The PDK used here is ASAP7 with modified .lib files: the timing, capacitance and power values were changed, while the .lef, .gds and wire RC files are unchanged. All results below are for the modified .lib, and differ from what the original PDK gives.

<file path="src/rtl/turn_ctl.sv">
// Turn scheduler for the cat/dog artillery game: alternates turns, charges throw force,
// draws wind per turn, books hits into HP counters and declares the winner.
module turn_ctl #(
    parameter int unsigned HP_INIT    = 100,
    parameter int unsigned DAMAGE     = 20,
    parameter int unsigned CHARGE_DIV = 130000,
    parameter int unsigned FORCE_MAX  = 1023,
    parameter logic [6:0]  LFSR_SEED  = 7'h5A
) (
    input  logic       clk,
    input  logic       rst_n,
    input  logic       btn_fire,
    input  logic       throw_done_cat,
    input  logic       throw_done_dog,
    input  logic       hit_by_cat,
    input  logic       hit_by_dog,
    output logic       enable_cat,
    output logic       enable_dog,
    output logic [9:0] throw_force,
    output logic [6:0] wind_force,
    output logic [6:0] hp_cat,
    output logic [6:0] hp_dog,
    output logic       turn_dog,
    output logic       game_over,
    output logic       winner_dog
);

    localparam logic [17:0] DivLast  = 18'(CHARGE_DIV - 1);
    localparam logic [9:0]  ForceTop = 10'(FORCE_MAX);
    localparam logic [6:0]  HpFull   = 7'(HP_INIT);
    localparam logic [6:0]  Dmg      = 7'(DAMAGE);

    typedef enum logic [1:0] {StAim, StThrow, StRelease, StOver} state_e;

    // Folds LFSR range 1..127 onto 0..100.
    function automatic logic [6:0] map_wind(input logic [6:0] v);
        return (v > 7'd100) ? v - 7'd27 : v;
    endfunction

    function automatic logic [6:0] take_hit(input logic [6:0] hp);
        return (hp < Dmg) ? 7'd0 : hp - Dmg;
    endfunction

    state_e      state_q, state_d;
    logic        turn_q, turn_d;
    logic [9:0]  force_q, force_d;
    logic [17:0] div_q, div_d;
    logic [6:0]  lfsr_q, lfsr_d;
    logic [6:0]  wind_q, wind_d;
    logic [6:0]  hp_cat_q, hp_cat_d;
    logic [6:0]  hp_dog_q, hp_dog_d;
    logic        en_cat_q, en_cat_d;
    logic        en_dog_q, en_dog_d;
    logic        over_q, over_d;
    logic        winner_q, winner_d;
    logic        btn_prev_q;
    logic        hit_q, hit_d;
    logic        active_done;

    always_ff @(posedge clk or negedge rst_n) begin
        if (!rst_n) begin
            state_q    <= StAim;
            turn_q     <= 1'b0;
            force_q    <= '0;
            div_q      <= '0;
            lfsr_q     <= LFSR_SEED;
            wind_q     <= map_wind(LFSR_SEED);
            hp_cat_q   <= HpFull;
            hp_dog_q   <= HpFull;
            en_cat_q   <= 1'b0;
            en_dog_q   <= 1'b0;
            over_q     <= 1'b0;
            winner_q   <= 1'b0;
            btn_prev_q <= 1'b0;
            hit_q      <= 1'b0;
        end else begin
            state_q    <= state_d;
            turn_q     <= turn_d;
            force_q    <= force_d;
            div_q      <= div_d;
            lfsr_q     <= lfsr_d;
            wind_q     <= wind_d;
            hp_cat_q   <= hp_cat_d;
            hp_dog_q   <= hp_dog_d;
            en_cat_q   <= en_cat_d;
            en_dog_q   <= en_dog_d;
            over_q     <= over_d;
            winner_q   <= winner_d;
            btn_prev_q <= btn_fire;
            hit_q      <= hit_d;
        end
    end

    always_comb begin
        state_d     = state_q;
        turn_d      = turn_q;
        force_d     = force_q;
        div_d       = div_q;
        lfsr_d      = {lfsr_q[5:0], lfsr_q[6] ^ lfsr_q[5]};
        wind_d      = wind_q;
        hp_cat_d    = hp_cat_q;
        hp_dog_d    = hp_dog_q;
        en_cat_d    = 1'b0;
        en_dog_d    = 1'b0;
        over_d      = over_q;
        winner_d    = winner_q;
        hit_d       = hit_q;
        active_done = turn_q ? throw_done_dog : throw_done_cat;

        case (state_q)
            StAim: begin
                if (btn_fire) begin
                    if (div_q == DivLast) begin
                        div_d = '0;
                        if (force_q != ForceTop) force_d = force_q + 10'd1;
                    end else begin
                        div_d = div_q + 18'd1;
                    end
                end else if (btn_prev_q) begin
                    state_d  = StThrow;
                    en_cat_d = ~turn_q;
                    en_dog_d = turn_q;
                    hit_d    = 1'b0;
                end
            end
            StThrow: begin
                // A hit in the same cycle as throw_done is still booked.
                if (!hit_q) begin
                    if (!turn_q && hit_by_cat) begin
                        hp_dog_d = take_hit(hp_dog_q);
                        hit_d    = 1'b1;
                    end else if (turn_q && hit_by_dog) begin
                        hp_cat_d = take_hit(hp_cat_q);
                        hit_d    = 1'b1;
                    end
                end
                if (active_done) begin
                    state_d = StRelease;
                end else begin
                    en_cat_d = ~turn_q;
                    en_dog_d = turn_q;
                end
            end
            StRelease: begin
                if (!active_done) begin
                    if (hp_cat_q == 7'd0 || hp_dog_q == 7'd0) begin
                        state_d  = StOver;
                        over_d   = 1'b1;
                        winner_d = (hp_cat_q == 7'd0);
                    end else begin
                        state_d = StAim;
                        turn_d  = ~turn_q;
                        force_d = '0;
                        div_d   = '0;
                        wind_d  = map_wind(lfsr_q);
                    end
                end
            end
            StOver: begin
                if (btn_fire && !btn_prev_q) begin
                    state_d  = StAim;
                    hp_cat_d = HpFull;
                    hp_dog_d = HpFull;
                    turn_d   = 1'b0;
                    over_d   = 1'b0;
                    winner_d = 1'b0;
                    force_d  = '0;
                    div_d    = '0;
                    wind_d   = map_wind(lfsr_q);
                end
            end
            default: state_d = StAim;
        endcase
    end

    assign enable_cat  = en_cat_q;
    assign enable_dog  = en_dog_q;
    assign throw_force = force_q;
    assign wind_force  = wind_q;
    assign hp_cat      = hp_cat_q;
    assign hp_dog      = hp_dog_q;
    assign turn_dog    = turn_q;
    assign game_over   = over_q;
    assign winner_dog  = winner_q;

endmodule

</file>
<file path="config.mk">
export PLATFORM = asap7
export DESIGN_NAME = turn_ctl
export DESIGN_NICKNAME = d
export VERILOG_FILES = /design/src/rtl/turn_ctl.sv
export SDC_FILE = /design/constraint.sdc
export NUM_CORES = 1
export LEC_CHECK = 0
export BC_NLDM_LIB_FILES = /design/modified/asap7sc7p5t_AO_RVT_FF_nldm_211120.lib /design/modified/asap7sc7p5t_INVBUF_RVT_FF_nldm_220122.lib /design/modified/asap7sc7p5t_OA_RVT_FF_nldm_211120.lib /design/modified/asap7sc7p5t_SIMPLE_RVT_FF_nldm_211120.lib /design/modified/asap7sc7p5t_SEQ_RVT_FF_nldm_220123.lib
export BUFFER_PORTS_ARGS = -buffer_cell BUFx4_ASAP7_75t_R
export CAP_MARGIN = 20
export CORE_MARGIN = 0.5
export CORE_UTILIZATION = 45
export CORNER = BC
export DETAILED_ROUTE_END_ITERATION = 12
export PLACE_DENSITY = 0.74
export SYNTH_ARGS = -nofsm -noshare
export SYNTH_HDL_FRONTEND = slang
export SYNTH_SLANG_ARGS = --single-unit
</file>
<file path="constraint.sdc">
# times in ps, capacitances in fF
create_clock -name clk -period 350 [get_ports clk]
set_clock_uncertainty 20 [all_clocks]
set_input_delay 70 -clock clk [delete_from_list [all_inputs] [get_ports clk]]
set_output_delay 70 -clock clk [all_outputs]
set_load 1 [all_outputs]
</file>
<file path="asap7_excerpts/config.mk">
# Excerpt of asap7/config.mk
# The design's config.mk overrides what is set with ?=.
export DONT_USE_CELLS          = *x1p*_ASAP7* *xp*_ASAP7*
export DONT_USE_CELLS          += SDF* ICG*
export IO_PLACER_H             ?= M4
export IO_PLACER_V             ?= M5
export PLACE_DENSITY ?= 0.60
export MIN_ROUTING_LAYER       ?= M2
export MIN_CLK_ROUTING_LAYER   ?= M4
export MAX_ROUTING_LAYER       ?= M7
</file>
<file path="asap7_excerpts/tech.lef">
# Excerpt of asap7/lef/asap7_tech_1x_201209.lef
LAYER M1
  TYPE ROUTING ;
  DIRECTION VERTICAL ;
  PITCH 0.036 ;
  WIDTH 0.018 ;
END M1
LAYER M2
  TYPE ROUTING ;
  DIRECTION HORIZONTAL ;
  WIDTH 0.018 ;
  PITCH 0.045 0.036 ;
END M2
LAYER M3
  TYPE ROUTING ;
  DIRECTION VERTICAL ;
  PITCH 0.036 ;
  WIDTH 0.018 ;
END M3
LAYER M4
  TYPE ROUTING ;
  DIRECTION HORIZONTAL ;
  PITCH 0.048 ;
  WIDTH 0.024 ;
END M4
LAYER M5
  TYPE ROUTING ;
  DIRECTION VERTICAL ;
  PITCH 0.048 ;
  WIDTH 0.024 ;
END M5
LAYER M6
  TYPE ROUTING ;
  DIRECTION HORIZONTAL ;
  PITCH 0.064 ;
  WIDTH 0.032 ;
END M6
LAYER M7
  TYPE ROUTING ;
  DIRECTION VERTICAL ;
  PITCH 0.064 ;
  WIDTH 0.032 ;
  TYPE ROUTING ;
  DIRECTION VERTICAL ;
END M7
# Excerpt of asap7/lef/asap7sc7p5t_28_R_1x_220121a.lef
SITE asap7sc7p5t
  CLASS CORE ;
  SIZE 0.054 BY 0.270 ;
END asap7sc7p5t
</file>
<file path="asap7_excerpts/setRC.tcl">
# Excerpt of asap7/setRC.tcl
# Resistance in kohm and capacitance in fF, per um of wire. Final timing uses extracted values instead.
set_layer_rc -layer M2 -resistance 4.62311E-02 -capacitance 1.84542E-01
set_layer_rc -layer M3 -resistance 3.63251E-02 -capacitance 1.53955E-01
set_layer_rc -layer M4 -resistance 2.03083E-02 -capacitance 1.89434E-01
set_layer_rc -layer M5 -resistance 1.93005E-02 -capacitance 1.71593E-01
set_layer_rc -layer M6 -resistance 1.18619E-02 -capacitance 1.76146E-01
set_layer_rc -layer M7 -resistance 1.25311E-02 -capacitance 1.47030E-01
set_wire_rc -signal -resistance 3.23151E-02 -capacitance 1.73323E-01
set_wire_rc -clock -resistance 5.13971E-02 -capacitance 1.44549E-01
</file>
<file path="asap7_excerpts/modified/cells.lib">
/* modified .lib: these are not the original PDK's values */
/* Excerpt of the modified library that the flow read. Cells: for some kinds of gate, the type with
   the most instances after synthesis (run 1). It also covers part of the worst setup path after
   synthesis (run 1). Some of that path's arcs have their delay table, with only the index points
   near the path's slews and loads. Where several tables fit an arc's edges, the slowest sets its
   delay; tables that set no delay on this path are left out. Further tables are examples, with
   their first few index points only. All files have the units and conditions of the first. Other
   cells, attributes and tables are omitted. */
/* /design/modified/asap7sc7p5t_AO_RVT_FF_nldm_211120.lib (modified) */
library (asap7sc7p5t_AO_RVT_FF_nldm_211120) {
  delay_model : table_lookup;
  capacitive_load_unit (1,ff);
  leakage_power_unit : "1pW";
  time_unit : "1ps";
  voltage_unit : "1V";
  nom_voltage : 0.77;
  lu_table_template (delay_template_7x7_x1) {
    variable_1 : input_net_transition;
    variable_2 : total_output_net_capacitance;
  }
  power_lut_template (power_template_7x7_x1) {
    variable_1 : input_transition_time;
    variable_2 : total_output_net_capacitance;
  }
  cell (AO21x1_ASAP7_75t_R) {
    area : 0.08748;
    leakage_power () {
      value : 123.843;
    }
    pin (Y) {
      direction : output;
      function : "(A1 * A2) + (B)";
      internal_power () {
        related_pin : "B";
        when : "(!A1 * !A2)";
        rise_power (power_template_7x7_x1) {
          index_1 ("5, 10, 20");
          index_2 ("0.72, 1.44");
          values ( \
            "0.107124, 0.112164", \
            "0.101981, 0.106127", \
            "0.0989688, 0.102728" \
          );
        }
      }
    }
    pin (A1) {
      direction : input;
      capacitance : 0.502206;
    }
    pin (A2) {
      direction : input;
      capacitance : 0.51368;
    }
    pin (B) {
      direction : input;
      capacitance : 0.513915;
    }
  }
  cell (AOI22x1_ASAP7_75t_R) {
    area : 0.1458;
    pin (Y) {
      direction : output;
      function : "(!A1 * !B1) + (!A1 * !B2) + (!A2 * !B1) + (!A2 * !B2)";
      timing () {
        related_pin : "B1";
        timing_sense : negative_unate;
        timing_type : combinational;
        when : "(!A1 * A2 * B2)";
        cell_rise (delay_template_7x7_x1) {
          index_1 ("5, 10, 20");
          index_2 ("5.76, 11.52, 23.04");
          values ( \
            "29.3216, 48.5772, 87.064", \
            "30.9993, 50.2721, 88.7495", \
            "34.2131, 53.5399, 92.0626" \
          );
        }
      }
    }
    pin (A1) {
      direction : input;
      capacitance : 0.971117;
    }
    pin (A2) {
      direction : input;
      capacitance : 1.08132;
    }
    pin (B1) {
      direction : input;
      capacitance : 0.893584;
    }
    pin (B2) {
      direction : input;
      capacitance : 1.01133;
    }
  }
}
/* /design/modified/asap7sc7p5t_INVBUF_RVT_FF_nldm_220122.lib (modified) */
library (asap7sc7p5t_INVBUF_RVT_FF_nldm_211120) {
  lu_table_template (delay_template_7x7_x1) {
    variable_1 : input_net_transition;
    variable_2 : total_output_net_capacitance;
  }
  power_lut_template (power_template_7x7_x1) {
    variable_1 : input_transition_time;
    variable_2 : total_output_net_capacitance;
  }
  cell (BUFx2_ASAP7_75t_R) {
    area : 0.0729;
    leakage_power () {
      value : 94.8067;
    }
    pin (Y) {
      direction : output;
      function : "A";
    }
    pin (A) {
      direction : input;
      capacitance : 0.507797;
    }
  }
  cell (BUFx3_ASAP7_75t_R) {
    area : 0.08748;
    pin (Y) {
      direction : output;
      function : "A";
      timing () {
        related_pin : "A";
        timing_sense : positive_unate;
        timing_type : combinational;
        cell_fall (delay_template_7x7_x1) {
          index_1 ("10, 20");
          index_2 ("1.44, 2.88, 5.76, 11.52");
          values ( \
            "20.1322, 22.4852, 26.4412, 33.4486", \
            "24.6353, 26.9827, 30.9462, 37.9723" \
          );
        }
      }
    }
    pin (A) {
      direction : input;
      capacitance : 0.610291;
    }
  }
  cell (INVx1_ASAP7_75t_R) {
    area : 0.04374;
    leakage_power () {
      value : 67.5155;
    }
    pin (Y) {
      direction : output;
      function : "!A";
      timing () {
        related_pin : "A";
        timing_sense : negative_unate;
        timing_type : combinational;
        cell_rise (delay_template_7x7_x1) {
          index_1 ("5, 10");
          index_2 ("0.72, 1.44, 2.88");
          values ( \
            "5.35398, 7.38976, 11.3761", \
            "6.87759, 9.12331, 13.0917" \
          );
        }
      }
      internal_power () {
        related_pin : "A";
        rise_power (power_template_7x7_x1) {
          index_1 ("5, 10, 20");
          index_2 ("0.72, 1.44, 2.88");
          values ( \
            "0.140503, 0.144705, 0.148153", \
            "0.13528, 0.137809, 0.140369", \
            "0.137104, 0.138092, 0.138917" \
          );
        }
      }
    }
    pin (A) {
      direction : input;
      capacitance : 0.50595;
    }
  }
}
/* /design/modified/asap7sc7p5t_OA_RVT_FF_nldm_211120.lib (modified) */
library (asap7sc7p5t_OA_RVT_FF_nldm_211120) {
  lu_table_template (delay_template_7x7_x1) {
    variable_1 : input_net_transition;
    variable_2 : total_output_net_capacitance;
  }
  cell (OA21x2_ASAP7_75t_R) {
    area : 0.10206;
    leakage_power () {
      value : 206.004;
    }
    pin (Y) {
      direction : output;
      function : "(A1 * B) + (A2 * B)";
      timing () {
        related_pin : "A1";
        timing_sense : positive_unate;
        timing_type : combinational;
        cell_rise (delay_template_7x7_x1) {
          index_1 ("5, 10, 20");
          index_2 ("1.44, 2.88");
          values ( \
            "15.7801, 18.3333", \
            "17.2546, 19.8084", \
            "20.0816, 22.6091" \
          );
        }
      }
    }
    pin (A1) {
      direction : input;
      capacitance : 0.494686;
    }
    pin (A2) {
      direction : input;
      capacitance : 0.518792;
    }
    pin (B) {
      direction : input;
      capacitance : 0.509057;
    }
  }
}
/* /design/modified/asap7sc7p5t_SIMPLE_RVT_FF_nldm_211120.lib (modified) */
library (asap7sc7p5t_SIMPLE_RVT_FF_nldm_250407) {
  lu_table_template (delay_template_7x7) {
    variable_1 : input_net_transition;
    variable_2 : total_output_net_capacitance;
  }
  cell (AND3x1_ASAP7_75t_R) {
    area : 0.08748;
    cell_leakage_power : 90.92;
    leakage_power () {
      value : 90.92;
    }
    pin (Y) {
      direction : output;
      function : "(A * B * C)";
      timing () {
        related_pin : "A";
        timing_sense : positive_unate;
        timing_type : combinational;
        cell_rise (delay_template_7x7) {
          index_1 ("5, 10");
          index_2 ("0.72, 1.44");
          values ( \
            "17.9585, 20.8772", \
            "19.3902, 22.2927" \
          );
        }
      }
    }
    pin (A) {
      direction : input;
      capacitance : 0.581457;
    }
    pin (B) {
      direction : input;
      capacitance : 0.545078;
    }
    pin (C) {
      direction : input;
      capacitance : 0.574421;
    }
  }
  cell (NAND2x1_ASAP7_75t_R) {
    area : 0.08748;
    cell_leakage_power : 106.613;
    leakage_power () {
      value : 106.613;
    }
    pin (Y) {
      direction : output;
      function : "(!A) + (!B)";
      timing () {
        related_pin : "A";
        timing_sense : negative_unate;
        timing_type : combinational;
        cell_rise (delay_template_7x7) {
          index_1 ("5, 10, 20");
          index_2 ("0.72, 1.44");
          values ( \
            "9.15083, 11.5135", \
            "11.0849, 13.4617", \
            "14.5073, 17.3353" \
          );
        }
      }
    }
    pin (A) {
      direction : input;
      capacitance : 0.971082;
    }
    pin (B) {
      direction : input;
      capacitance : 0.972495;
    }
  }
  cell (NOR2x1_ASAP7_75t_R) {
    area : 0.08748;
    cell_leakage_power : 108.719;
    leakage_power () {
      value : 108.719;
    }
    pin (Y) {
      direction : output;
      function : "(!A * !B)";
      timing () {
        related_pin : "B";
        timing_sense : negative_unate;
        timing_type : combinational;
        cell_fall (delay_template_7x7) {
          index_1 ("20, 40, 80");
          index_2 ("0.72, 1.44");
          values ( \
            "14.3608, 18.6252", \
            "18.1194, 23.6625", \
            "23.0917, 30.3847" \
          );
        }
      }
    }
    pin (A) {
      direction : input;
      capacitance : 1.03497;
    }
    pin (B) {
      direction : input;
      capacitance : 1.04898;
    }
  }
  cell (OR3x1_ASAP7_75t_R) {
    area : 0.08748;
    cell_leakage_power : 97.561;
    leakage_power () {
      value : 97.561;
    }
    pin (Y) {
      direction : output;
      function : "(A) + (B) + (C)";
    }
    pin (A) {
      direction : input;
      capacitance : 0.47066;
    }
    pin (B) {
      direction : input;
      capacitance : 0.441495;
    }
    pin (C) {
      direction : input;
      capacitance : 0.465313;
    }
  }
  cell (OR3x2_ASAP7_75t_R) {
    area : 0.10206;
    pin (Y) {
      direction : output;
      function : "(A) + (B) + (C)";
      timing () {
        related_pin : "B";
        timing_sense : positive_unate;
        timing_type : combinational;
        cell_fall (delay_template_7x7) {
          index_1 ("20, 40");
          index_2 ("1.44, 2.88, 5.76");
          values ( \
            "40.8147, 45.1831, 52.2699", \
            "47.0655, 51.5187, 58.6895" \
          );
        }
      }
    }
    pin (A) {
      direction : input;
      capacitance : 0.471291;
    }
    pin (B) {
      direction : input;
      capacitance : 0.441456;
    }
    pin (C) {
      direction : input;
      capacitance : 0.463254;
    }
  }
  cell (OR5x1_ASAP7_75t_R) {
    area : 0.11664;
    pin (Y) {
      direction : output;
      function : "(A) + (B) + (C) + (D) + (E)";
      timing () {
        related_pin : "B";
        timing_sense : positive_unate;
        timing_type : combinational;
        cell_fall (delay_template_7x7) {
          index_1 ("10, 20, 40");
          index_2 ("0.72, 1.44, 2.88");
          values ( \
            "42.8631, 47.6185, 55.3496", \
            "45.9684, 50.7279, 58.4376", \
            "52.0479, 56.8727, 64.645" \
          );
        }
      }
    }
    pin (A) {
      direction : input;
      capacitance : 0.408485;
    }
    pin (B) {
      direction : input;
      capacitance : 0.376184;
    }
    pin (C) {
      direction : input;
      capacitance : 0.374741;
    }
    pin (D) {
      direction : input;
      capacitance : 0.375034;
    }
    pin (E) {
      direction : input;
      capacitance : 0.404387;
    }
  }
  cell (TIEHIx1_ASAP7_75t_R) {
    area : 0.04374;
    cell_leakage_power : 1.6951;
    leakage_power () {
      value : 1.6951;
    }
    pin (H) {
      direction : output;
      function : "1";
    }
  }
  cell (XNOR2x2_ASAP7_75t_R) {
    area : 0.16038;
    cell_leakage_power : 220.742;
    leakage_power () {
      value : 220.742;
    }
    pin (Y) {
      direction : output;
      function : "(A * B) + (!A * !B)";
      timing () {
        related_pin : "A";
        timing_sense : non_unate;
        timing_type : combinational;
        cell_rise (delay_template_7x7) {
          index_1 ("5, 10");
          index_2 ("1.44, 2.88, 5.76");
          values ( \
            "31.9324, 35.4242, 41.6932", \
            "33.7117, 37.2118, 43.4745" \
          );
        }
      }
    }
    pin (A) {
      direction : input;
      capacitance : 0.779213;
    }
    pin (B) {
      direction : input;
      capacitance : 0.730325;
    }
  }
}
/* /design/modified/asap7sc7p5t_SEQ_RVT_FF_nldm_220123.lib (modified) */
library (asap7sc7p5t_SEQ_RVT_FF_nldm_220123) {
  lu_table_template (delay_template_7x7) {
    variable_1 : input_net_transition;
    variable_2 : total_output_net_capacitance;
  }
  power_lut_template (passive_power_template_7x1) {
    variable_1 : input_transition_time;
  }
  cell (DFFASRHQNx1_ASAP7_75t_R) {
    area : 0.37908;
    leakage_power () {
      value : 316.514;
    }
    pin (QN) {
      direction : output;
      function : "IQN";
      timing () {
        related_pin : "CLK";
        timing_sense : non_unate;
        timing_type : rising_edge;
        cell_fall (delay_template_7x7) {
          index_1 ("5, 10, 20");
          index_2 ("1.44, 2.88");
          values ( \
            "43.676, 50.4971", \
            "45.3361, 52.1581", \
            "48.3558, 55.187" \
          );
        }
      }
    }
    pin (CLK) {
      direction : input;
      capacitance : 0.427679;
      internal_power () {
        when : "(!D * !RESETN * !SETN * !QN)";
        rise_power (passive_power_template_7x1) {
          index_1 ("5, 10");
          values ( \
            "0.38133, 0.375812" \
          );
        }
      }
    }
    pin (D) {
      direction : input;
      capacitance : 0.529915;
    }
    pin (RESETN) {
      direction : input;
      capacitance : 0.682473;
    }
    pin (SETN) {
      direction : input;
      capacitance : 0.989791;
    }
    ff (IQN,IQNN) {
      clear : "!SETN";
      clocked_on : "CLK";
      next_state : "!D";
      preset : "!RESETN";
    }
  }
}
</file>
(results with the modified .lib)
# == Word level (Yosys, flattened, before mapping) ==
# Cells that the tools add are included.
# Widths: inputs -> output; s select.
# word_totals
wordCells,124
out_inout_bits,36
register_bits,65
in_bits,7
# op_classes
n_addsub,5
n_eq_ne,19
muxes,60
bitwise_logic,2
order_cmp,3
n_reduce_logical,21
# ops
cell,count
$mux 18,5
$mux 7,12
$mux 10,6
$pmux 18 s3,1
$pmux 7 s2,3
$pmux 10 s3,1
$ne 2x2->1 const B,14
$sub 7x5->7 const B,3
$mux 1,19
$add 18x1->18 const B,1
$eq 18x17->1 const B,1
$reduce_and 5->1,3
$logic_not 7->1,2
$lt 7x5->1 const B,2
$mux 2,6
$pmux 1 s2,6
$reduce_and 4->1,3
$add 10x1->10 const B,1
$ne 10x10->1 const B,1
$pmux 2 s4,1
$gt 7x7->1 const B,1
$reduce_and 7->1,1
$reduce_bool 2->1,3
$eq 2x2->1 const B,2
9 further kinds,12

# == Logic depth before layout (Yosys ltp) ==
# Gate-level depths: netlist (run 1).
# logic_depth
ltp_word,6
ltp_mapped,8
mapped_depth_nobuf,6

# == Worst setup path after synthesis (run 1) ==
# OpenSTA, ideal clock, no wires.
# synth_path
path_kind,reg-to-reg
from,register div_q[2]
to,"register force_q[1], in the netlist throw_force[1]"
t_required_ps,322.9
synth_period_minus_slack_ps,355.8
setup_slack_ps,-5.8
path_stages_with_launch,9
t_arrival_ps,328.7
path_cell_list,DFFASRHQNx1 -> OR4x1 -> BUFx3 -> OR4x1 -> OR5x1 -> AOI22x1 -> BUFx6f -> NOR2x1 -> OR3x2
# synth_between
elab_chain_len,3
# synth_rtl
element,line_no,source
start: declaration,47,"logic [17:0] div_q, div_d;"
start signal: assignment,80,div_q <= div_d;
$eq 18x17->1,113,if (div_q == DivLast) begin
$ne 2x2->1 (no line),-,
$reduce_and 7->1 (no line),-,
end signal: assignment,79,force_q <= force_d;
end: declaration,46,"logic [9:0] force_q, force_d;"
# Every way passes these cells.
# A chain may end at the register's enable or synchronous reset.

# == Worst setup path after layout (run 1) ==
# layout_path
from,register div_q[1]
to,"register force_q[3], in the netlist throw_force[3]"
# The elaborated chain is that of the path after synthesis.

# == Cells and area after synthesis (run 1), for the excerpt's cell types ==
# synth_cells_by_type
cell,count,area_um2
INVx1,63,2.756
DFFASRHQNx1,61,23.124
AO21x1,31,2.712
AND3x1,21,1.837
NOR2x1,18,1.575
OR3x1,16,1.400
BUFx2,15,1.094
OA21x2,14,1.429
NAND2x1,14,1.225
XNOR2x2,9,1.443
AOI22x1,1,0.146
OR5x1,1,0.117
OR3x2,1,0.102
BUFx3,1,0.087
TIEHIx1,1,0.044
other types (17),105,11.810
total,372,50.899

# == Worst setup path after synthesis (run 1), arc by arc ==
# OpenSTA, ideal clock, no wires.
# synth_path_start
path_kind,reg-to-reg
launch_clock_arrival_ps,0.0
# synth_arcs
cell,arc,edge_in_out,input_transition_ps,fanout,load_fF,arc_delay_ps
DFFASRHQNx1,CLK->QN,rise->fall,0.0,4,2.77,48.3
OR4x1,C->Y,fall->fall,28.4,1,0.61,42.7
BUFx3,A->Y,fall->fall,14.4,7,4.39,26.5
OR4x1,D->Y,fall->fall,15.7,2,0.85,41.5
OR5x1,B->Y,fall->fall,16.4,1,0.89,46.0
AOI22x1,B1->Y,fall->rise,18.4,9,6.40,35.8
BUFx6f,A->Y,rise->rise,63.0,10,9.40,36.6
NOR2x1,B->Y,rise->fall,20.8,1,0.44,12.8
OR3x2,B->Y,fall->fall,20.9,1,0.53,38.3
# synth_capture
t_arrival_ps,328.7
t_required_ps,322.9
setup_slack_ps,-5.8

(results with the modified .lib)
==> impl_metrics.csv, run 1 <==
group,metric,value,unit
place,dp.final_hpwl,651,µm
logic_synthesis,synth-seq-area-share,45.4,%
logic_synthesis,yosys-top-cells-area,"DFFASRHQNx1 45%, INVx1 5.4%, AO21x1 5.3%, AOI21x1 3.7%, AND3x1 3.6%",
detailed_routing,drcViolationCount,0,
logic_synthesis,synth_comb_area_leader,"simple AND/OR/NAND/NOR gates",
logic_synthesis,netlist.area_leader.share,45.4,%
detailed_routing,ant_nets,0,
die,floorplan.initialDensity,45.7,%
timing,max_freq,2.98,GHz
timing,hold_violations,3,
cells_and_area,antennaDiodeCount,0,
setup_path,end_kind,"register",
place,gp_congestion,0.526,
detailed_routing,num_vias,3690,
logic_synthesis,yosys.area_share.xor_xnor,4.10,%
clocking,cts.htree.levels,3,
die,die_w,11.6,µm
cells_and_area,fillers,602,
logic_synthesis,synth.distinct_cells,32,
power,ir_drop,6.78,mV
place,numPortBuffers,38,
timing,setup_viol,0,
logic_synthesis,yosys_warnings,1,
die,core-area,111,µm²
status,outcome,"finished, violations left",
cells_and_area,final_common_cell,"INVx1",
logic_synthesis,ys_seq_elements,61,
power,power.internal,741,µW
clocking,clk_pin_slew_worst_paths,30,ps
setup_path,crit_fanout,18,
power,swShare,36.3,%
run,cap_violations,0,
cells_and_area,nets,486,
setup_path,slowest_stage,"DFFASRHQNx1",
setup_path,endpoint,"throw_force[3]",
setup_path,worstPathArrival,369,ps
hold_path,hold_path_class,"input pin to asynchronous set/reset pin",
cells_and_area,final_util,54.7,%
cells_and_area,final_area,61.0,µm²
global_routing,grt_usage,8.70,%
timing,period_share,95.9,%
power,pwr-share-clk,13.1,%
timing,min_period,336,ps
setup_path,r2r_cells,7,
setup_path,critPathRequiredTime,384,ps
global_routing,grt_first_pass_wirelength,1.52,mm
setup_path,r2r_end,"throw_force[3]",
logic_synthesis,synth_compound_area_share,19.9,%
global_routing,overflow,0,
power,power_leakage,46.3,nW
clocking,postCtsSetupBuffers,0,
place,dpl_cell_area,59.5,µm²
global_routing,grt_start_max_net_pins,62,
setup_path,start_kind,"register",
setup_path,path_cells,"OR4x1 -> OR4x1 -> OR5x1 -> AOI22x1 -> BUFx6f -> AND5x1 -> OR3x1",
clocking,root_buffer,"BUFx2",
clocking,clock_sinks,61,
global_routing,grt_pass1_vias,3401,
clocking,clk_latency,68,ps
logic_synthesis,synthSimpleGateAreaFrac,22.4,%
die,fp-row-count,39,
clocking,cts_tree,"done",
die,die_h,11.6,µm
logic_synthesis,async_flop_share,100,%
cells_and_area,area_growth,19.8,%
die,boundaryPins,43,
detailed_routing,vias_per_cell,6.57,
cells_and_area,layout_common_cells,"65 x INVx1, 61 x DFFASRHQNx1, 61 x TIEHIx1",
power,powerDensity,19100,nW/µm²
setup_path,worstReg2RegStart,"div_q[1]",
logic_synthesis,synth_fa_ha_area_share,0,%
detailed_routing,routed_wl,907,µm
logic_synthesis,syn_inst,372,
timing,worstMarginPinSlew,208,ps
timing,slew_viol_final,0,
power,power,1.16,mW
clocking,cts_buffers,9,
logic_synthesis,synth_top_area_cell,"DFFASRHQNx1",
detailed_routing,drtIter0Drc,113,
clocking,cts.path.max_buffers,2,
detailed_routing,routedWlPerCell,1.61,µm
status,violations,"hold timing",
setup_path,critical_path_class,"register to register",
setup_path,crit_path_frequent_cell,"OR4x1",
timing,fin_setup_tns,0,ps
logic_synthesis,syn_area,50.9,µm²
setup_path,slowest_delay,55,ps
power,power_frac_comb,47.1,%
power,seq_power_share,39.9,%
logic_synthesis,synthFlopType,"DFFASRHQNx1",
timing,worst_slew_margin_rel,35.1,%
setup_path,ff2ff_setup_slack,14,ps
cells_and_area,drive_gt1_share,26.4,%
die,die_area,135,µm²
power,switchingPower,423,µW
logic_synthesis,syn_avg_cell_area,0.137,µm²
detailed_routing,firstDrtPassIters,2,
setup_path,critPathLaunch,"div_q[1]",
timing,whs,-4.16,ps
timing,rsz0062_at_grt,"false",
==> final cells by class <==
cell class	count	area [µm²]	area share (%)
Clock inverter	5	0.350	0.574
Sequential cell	61	23.1	37.9
Clock buffer	11	1.06	1.75
Timing Repair Buffer	50	4.97	8.15
Inverter	63	2.76	4.52
Tie cell	65	2.84	4.66
Tap cell	78	2.27	3.73
Multi-Input combinational cell	229	23.6	38.7
==> how the worst min path moves through the flow <==
stage	from	cells past startpoint	endpoint	slack, ps
after global placement	game_over	1	game_over	19
final	rst_n	1	throw_force[4]	-4
after CTS	rst_n	1	throw_force[9]	13
after detailed placement	game_over	1	game_over	19
after floorplan	game_over	1	game_over	17
after global routing	rst_n	1	throw_force[9]	10
==> cells by family (layout without fill, tap and decap cells) <==
group	after synthesis	after routing
other	2	65
AO/OA/AOI/OAI	93	93
AND/OR/NAND/NOR	123	123
XOR/XNOR	13	13
flip-flops	61	61
buffers and inverters	80	129
==> cells in the mapped netlist (all sizes together) (9+ instances only) <==
master,number
AND2,18
AND3,21
AO21,31
AOI21,16
BUF,17
DFFASRHQN,61
INV,63
NAND2,14
NOR2,18
OA21,14
OA211,12
OR3,17
OR4,14
XNOR2,9
==> flip-flops by register name, indices dropped and copies added, names as in the netlist <==
register     count
hp_dog           5
btn_prev_q       1
game_over        1
wind_force       7
state_q          2
div_q           18
turn_dog         1
hit_q            1
enable_dog       1
enable_cat       1
throw_force     10
winner_dog       1
hp_cat           5
lfsr_q           7
==> power by group through the flow <==
stage / Clock (mW) / Sequential, mW / Combinational [mW]
after floorplan: 0 / 0.461 / 0.406
after global placement: 0 / 0.469 / 0.540
after detailed placement: 0 / 0.471 / 0.547
after CTS: 0.155 / 0.463 / 0.549
after global routing: 0.164 / 0.471 / 0.577
final: 0.152 / 0.464 / 0.548
==> layer usage <==
| layer | track usage, % | routed length [µm] | vias to the layer above |
|---|---|---|---|
| M3 | 17.5 | 468 | 173 |
| M2 | 19.9 | 357 | 2068 |
| M4 | 2.22 | 51 | 41 |
| M5 | 3.18 | 30 | 0 |
| M6 | 0 | 0 | 0 |
| M7 | 0 | 0 | - |
| M1 | - | - | 1408 |
==> critical path, delay by kind of cell (launching register included) <==
kind / cells / cell delay, ps
DFF: 1 / 55
AOI/OAI and AO/OA: 1 / 18
buffers and inverters: 1 / 35
and+or+nand+nor: 5 / 193
==> repair_timing <==
action	in CTS	in global routing
resized for setup	0	0
hold endpoints to repair	1	0
hold buffers	1	0
==> stage by stage <==
stage | hold WS [ps] | std cells | setup slack, ps
floorplan | 17.5 | 435 | -5.46
global placement | 19.1 | 545 | 25.6
detailed placement | 19.1 | 545 | 21.4
CTS | 13.0 | 562 | 15.5
global route | 9.89 | 562 | 7.02
finish | -4.16 | 562 | 14.4
No activity file was read; power rests on OpenSTA's default activity.
==> run 2: changes to the inputs <==
PLACE_DENSITY = 0.72   (was 0.74)
clock period = 330 ps   (was 350 ps; I/O delays follow)
(results with the modified .lib)
==> run 2 against run 1 <==
The flow now finishes without violations; largest cell class unchanged; power increased by 13%; wire length up 3.4%; global-route usage rose by 0.22 points; largest power group unchanged; register-to-register slack worse by 13 ps; combinational power is 20% higher.
==> impl_metrics.csv, run 2 (same netlist as run 1, synthesis figures left out) <==
group,metric,value,unit
status,outcome,"finished clean",
timing,min_period,328,ps
global_routing,overflow,0,
power,ir_drop,8.10,mV
power,power_leakage,48.4,nW
cells_and_area,fillers,623,
setup_path,end_kind,"register",
die,die_h,11.6,µm
setup_path,critical_path_class,"register to register",
global_routing,grt_pass1_vias,3564,
timing,worstMarginPinSlew,163,ps
power,switchingPower,460,µW
setup_path,worstPathArrival,361,ps
detailed_routing,routedWlPerCell,1.61,µm
cells_and_area,area_growth,23.8,%
setup_path,crit_fanout,9,
cells_and_area,final_util,56.5,%
clocking,cts.htree.levels,3,
die,core-area,111,µm²
power,power.internal,854,µW
cells_and_area,multi_input_area,23.6,µm²
global_routing,grt_usage,8.92,%
timing,whs,6.85,ps
cells_and_area,layout_common_cells,"64 x INVx1, 61 x DFFASRHQNx1, 61 x TIEHIx1",
timing,slew_viol_final,0,
clocking,clk_pin_slew_worst_paths,31,ps
setup_path,path_cells,"OR4x1 -> OR4x1 -> OR5x1 -> AOI22x1 -> BUFx4f -> AND2x2 -> AO21x1",
die,boundaryPins,43,
clocking,clk_latency,66,ps
power,swShare,35.0,%
setup_path,start_kind,"register",
place,dp_cells,557,
timing,rsz0062_at_grt,"true",
clocking,clock_sinks,61,
place,dp.final_hpwl,673,µm
power,pwr-share-clk,14.4,%
setup_path,slowest_stage,"DFFASRHQNx1",
detailed_routing,num_vias,3803,
timing,setup_viol,0,
timing,max_freq,3.05,GHz
die,die_area,135,µm²
die,floorplan.initialDensity,45.7,%
cells_and_area,seq_area,23.1,µm²
cells_and_area,nets,505,
power,power_frac_comb,49.9,%
detailed_routing,ant_nets,0,
detailed_routing,drcViolationCount,0,
die,die_w,11.6,µm
hold_path,hold_path_class,"input pin to asynchronous set/reset pin",
detailed_routing,vias_per_cell,6.55,
global_routing,grt_start_max_net_pins,62,
place,dp_slack,7.73,ps
timing,worst_slew_margin_rel,49.1,%
cells_and_area,largest_reg_flops,18,
setup_path,crit_path_frequent_cell,"OR4x1",
clocking,root_buffer,"BUFx2",
detailed_routing,drtIter0Drc,104,
clocking,cts_buffers,9,
clocking,cts_tree,"done",
cells_and_area,final_common_cell,"INVx1",
run,cap_violations,0,
cells_and_area,regMostFlops,"div_q",
timing,final.setup.worst_slack,1.60,ps
cells_and_area,drive_gt1_share,29.4,%
die,fp-row-count,39,
place,gp_congestion,0.550,
global_routing,grt_first_pass_wirelength,1.57,mm
cells_and_area,antennaDiodeCount,0,
setup_path,critPathRequiredTime,363,ps
power,powerDensity,20900,nW/µm²
timing,period_share,99.5,%
cells_and_area,fin_cells,581,
timing,hold_violations,0,
clocking,cts.path.max_buffers,2,
detailed_routing,routed_wl,938,µm
place,numPortBuffers,38,
power,seq_power_share,35.8,%
setup_path,slowest_delay,50,ps
detailed_routing,firstDrtPassIters,4,
## run 2: per-layer routing
layer  GRT usage [%]  part of all wire [%]  routed length, µm  vias up
M5              3.52                   3.5                 33        0
M2              20.0                    38                356     2114
M3              18.2                    51                482      203
M6                 0                     0                  0        0
M4              2.04                   6.9                 65       40
M1                 -                     -                  -     1446
M7                 0                     0                  0        -
## run 2: power groups by stage
stage | combinational, mW | clock (mW) | sequential (mW)
final | 0.656 | 0.189 | 0.470
after global routing | 0.688 | 0.201 | 0.478
after CTS | 0.637 | 0.192 | 0.470
after detailed placement | 0.634 | 0 | 0.479
after global placement | 0.626 | 0 | 0.478
after floorplan | 0.430 | 0 | 0.489
## run 2: critical path: cells and delay by family (launching register included)
kind	cells	cell delay, ps
and+or+nand+nor	4	163
DFF	1	50
AOI/OAI and AO/OA	2	44
buffers and inverters	1	37
## run 2: stage by stage
step / cell area [µm²] / total power [mW] / setup TNS, ps
2_1_floorplan: 53.7 / 0.919 / -173
3_3_place_gp: 60.6 / 1.10 / 0
3_5_place_dp: 60.6 / 1.11 / 0
4_1_cts: 62.4 / 1.30 / 0
5_1_grt: 63.0 / 1.37 / -0.977
6_report: 63.0 / 1.31 / 0
## run 2: final timing paths
check                          start              to  slack [ps]  depth (start not counted)
min reg2reg                game_over       game_over          19                          1
max reg2reg                 div_q[2]  throw_force[0]           2                          7
max                         div_q[2]  throw_force[0]           2                          7
min in group clk            btn_fire      btn_prev_q          13                          2
min                            rst_n       lfsr_q[2]           7                          1
max in group asynchronous      rst_n   wind_force[6]         214                          1
## run 2: layout make-up
type / count / share of cell area, %
Sequential cell: 61 / 36.7
Tap cell: 78 / 3.61
Timing Repair Buffer: 69 / 10.6
Clock inverter: 3 / 0.347
Multi-Input combinational cell: 229 / 37.5
Clock buffer: 13 / 2.34
Tie cell: 65 / 4.51
Inverter: 63 / 4.37
## run 2: repair_timing
item	4_1_cts	5_1_grt
hold endpoints to repair	1	0
setup buffers	0	5
gates resized for setup	0	2
setup endpoints to repair	0	4
hold buffers	1	0
==> run 3: changes to the inputs <==
GPL_TIMING_DRIVEN = 0   (was unset)
(results with the modified .lib)
==> run 3 against run 2 <==
The flow now finishes with violations (setup timing); fmax shrank 2.7%; global-route usage is essentially flat; via count shrank 0.79%; sequential cell count is the same; critical path depth is the same; worst hold slack gained 2.0 ps; power shrank 2.1%; non-clock buffer count grew 3; sequential power grew 4%; critical endpoint is now throw_force[3].
==> impl_metrics.csv, run 3 (same netlist as run 1, synthesis figures left out) <==
group,metric,value,unit
clocking,cts_buffers,9,
cells_and_area,largest_reg_flops,18,
die,core-area,111,µm²
cells_and_area,antennaDiodeCount,0,
status,violations,"setup timing",
power,powerDensity,20400,nW/µm²
clocking,root_buffer,"BUFx2",
global_routing,grt_start_max_net_pins,62,
setup_path,slowest_stage,"OR5x1",
timing,rsz0062_at_grt,"true",
setup_path,crit_fanout,4,
power,pwr-share-clk,13.2,%
timing,worst_slew_margin_rel,54.8,%
cells_and_area,final_area,63.2,µm²
hold_path,hold_path_class,"input pin to asynchronous set/reset pin",
power,power_frac_comb,48.8,%
timing,hold_violations,0,
clocking,cts.htree.levels,3,
timing,slew_viol_final,0,
clocking,clk_pin_slew_worst_paths,34,ps
clocking,clk_latency,67,ps
timing,whs,8.84,ps
power,switchingPower,469,µW
cells_and_area,area_growth,24.1,%
setup_path,start_kind,"register",
clocking,clock_sinks,61,
timing,worstMarginPinSlew,145,ps
power,ir_drop,7.61,mV
global_routing,use_m2,19.8,%
timing,min_period,337,ps
detailed_routing,ant_nets,0,
setup_path,cp.depth,7,
run,cap_violations,0,
die,die_w,11.6,µm
cells_and_area,layout_common_cells,"63 x INVx1, 61 x DFFASRHQNx1, 61 x TIEHIx1",
power,power_leakage,49.0,nW
clocking,cts.path.max_buffers,2,
setup_path,r2r_cells,7,
global_routing,grt_first_pass_wirelength,1.56,mm
global_routing,grt_usage,8.88,%
setup_path,path_cells,"OR4x1 -> OR4x1 -> OR5x1 -> AOI22x1 -> BUFx3 -> AND5x1 -> OR3x1",
setup_path,crit_buf_inv,1,
place,dp.final_hpwl,660,µm
die,die_h,11.6,µm
power,power,1.29,mW
setup_path,end_kind,"register",
place,dp_slack,-45.4,ps
detailed_routing,firstDrtPassIters,4,
timing,period_share,102,%
cells_and_area,drive_gt1_share,31.0,%
global_routing,use_m4,2.37,%
cells_and_area,nets,508,
place,gp_congestion,0.527,
die,die_area,135,µm²
power,seq_power_share,37.9,%
cells_and_area,regMostFlops,"div_q",
detailed_routing,routed_wl,932,µm
status,outcome,"finished, violations left",
setup_path,crit_path_frequent_cell,"OR4x1",
cells_and_area,fillers,602,
detailed_routing,drtIter0Drc,114,
setup_path,slowest_delay,51,ps
power,power.internal,819,µW
place,dpl_cell_area,59.8,µm²
global_routing,overflow,0,
timing,max_freq,2.96,GHz
clocking,cts_tree,"done",
timing,setup_viol,4,
place,numPortBuffers,38,
setup_path,critPathRequiredTime,362,ps
die,boundaryPins,43,
setup_path,cp_top_family,"simple AND/OR/NAND/NOR gates",
setup_path,critical_path_class,"register to register",
global_routing,grt_pass1_vias,3498,
die,floorplan.initialDensity,45.7,%
timing,final.setup.worst_slack,-7.40,ps
global_routing,use_m3,18.2,%
die,fp-row-count,39,
global_routing,top_usage_layer,"M2",
power,swShare,36.4,%
detailed_routing,routedWlPerCell,1.60,µm
cells_and_area,final_common_cell,"INVx1",
detailed_routing,num_vias,3773,
setup_path,worstPathArrival,370,ps
detailed_routing,vias_per_cell,6.46,
detailed_routing,drcViolationCount,0,
timing,fin_setup_tns,-14.1,ps
run 3: power by group through the flow:
stage,clock (mW),sequential (mW),combinational [mW]
floorplan,0,0.489,0.430
global placement,0,0.500,0.570
detailed placement,0,0.502,0.577
CTS,0.174,0.490,0.612
global route,0.183,0.496,0.661
finish,0.170,0.489,0.629
run 3: layout make-up:
type                    instances  area [µm²]  area share (%)
well taps                      78        2.27            3.60
clock inverters                 5       0.452           0.715
tie cells                      65        2.84            4.50
repair buffers                 56        5.48            8.68
plain buffers                  16        1.24            1.96
clock buffers                  11        1.06            1.68
multi-input cells             229        23.9            37.9
flip-flops and latches         61        23.1            36.6
inverters                      63        2.76            4.36
run 3: per-stage QoR:
step,utilization (%),cells
floorplan,-,435
global placement,53.7,551
detailed placement,53.7,551
CTS,56.0,578
global route,56.7,584
finish,56.7,584
run 3: final timing paths:
kind | start | end | slack [ps]
max in group asynchronous | rst_n | lfsr_q[6] | 217
worst max-delay path | div_q[0] | throw_force[3] | -7
min in group clk | game_over | game_over | 19
worst min-delay path | rst_n | lfsr_q[2] | 9
worst max register to register | div_q[0] | throw_force[3] | -7
worst min register to register | game_over | game_over | 19
run 3: timing repair:
action,CTS,global route
setup endpoints to repair,12,13
hold endpoints to repair,1,1
hold buffers,1,1
pin swaps,9,7
setup buffers,10,6
resized for setup,3,3
run 3: layer usage:
layer / vias up / share of wire [%] / routed length [µm]
M1: 1451 / - / -
M2: 2085 / 38 / 352
M3: 196 / 52 / 485
M4: 41 / 6.5 / 61
M5: 0 / 3.4 / 32
M6: 0 / 0 / 0
M7: - / 0 / 0
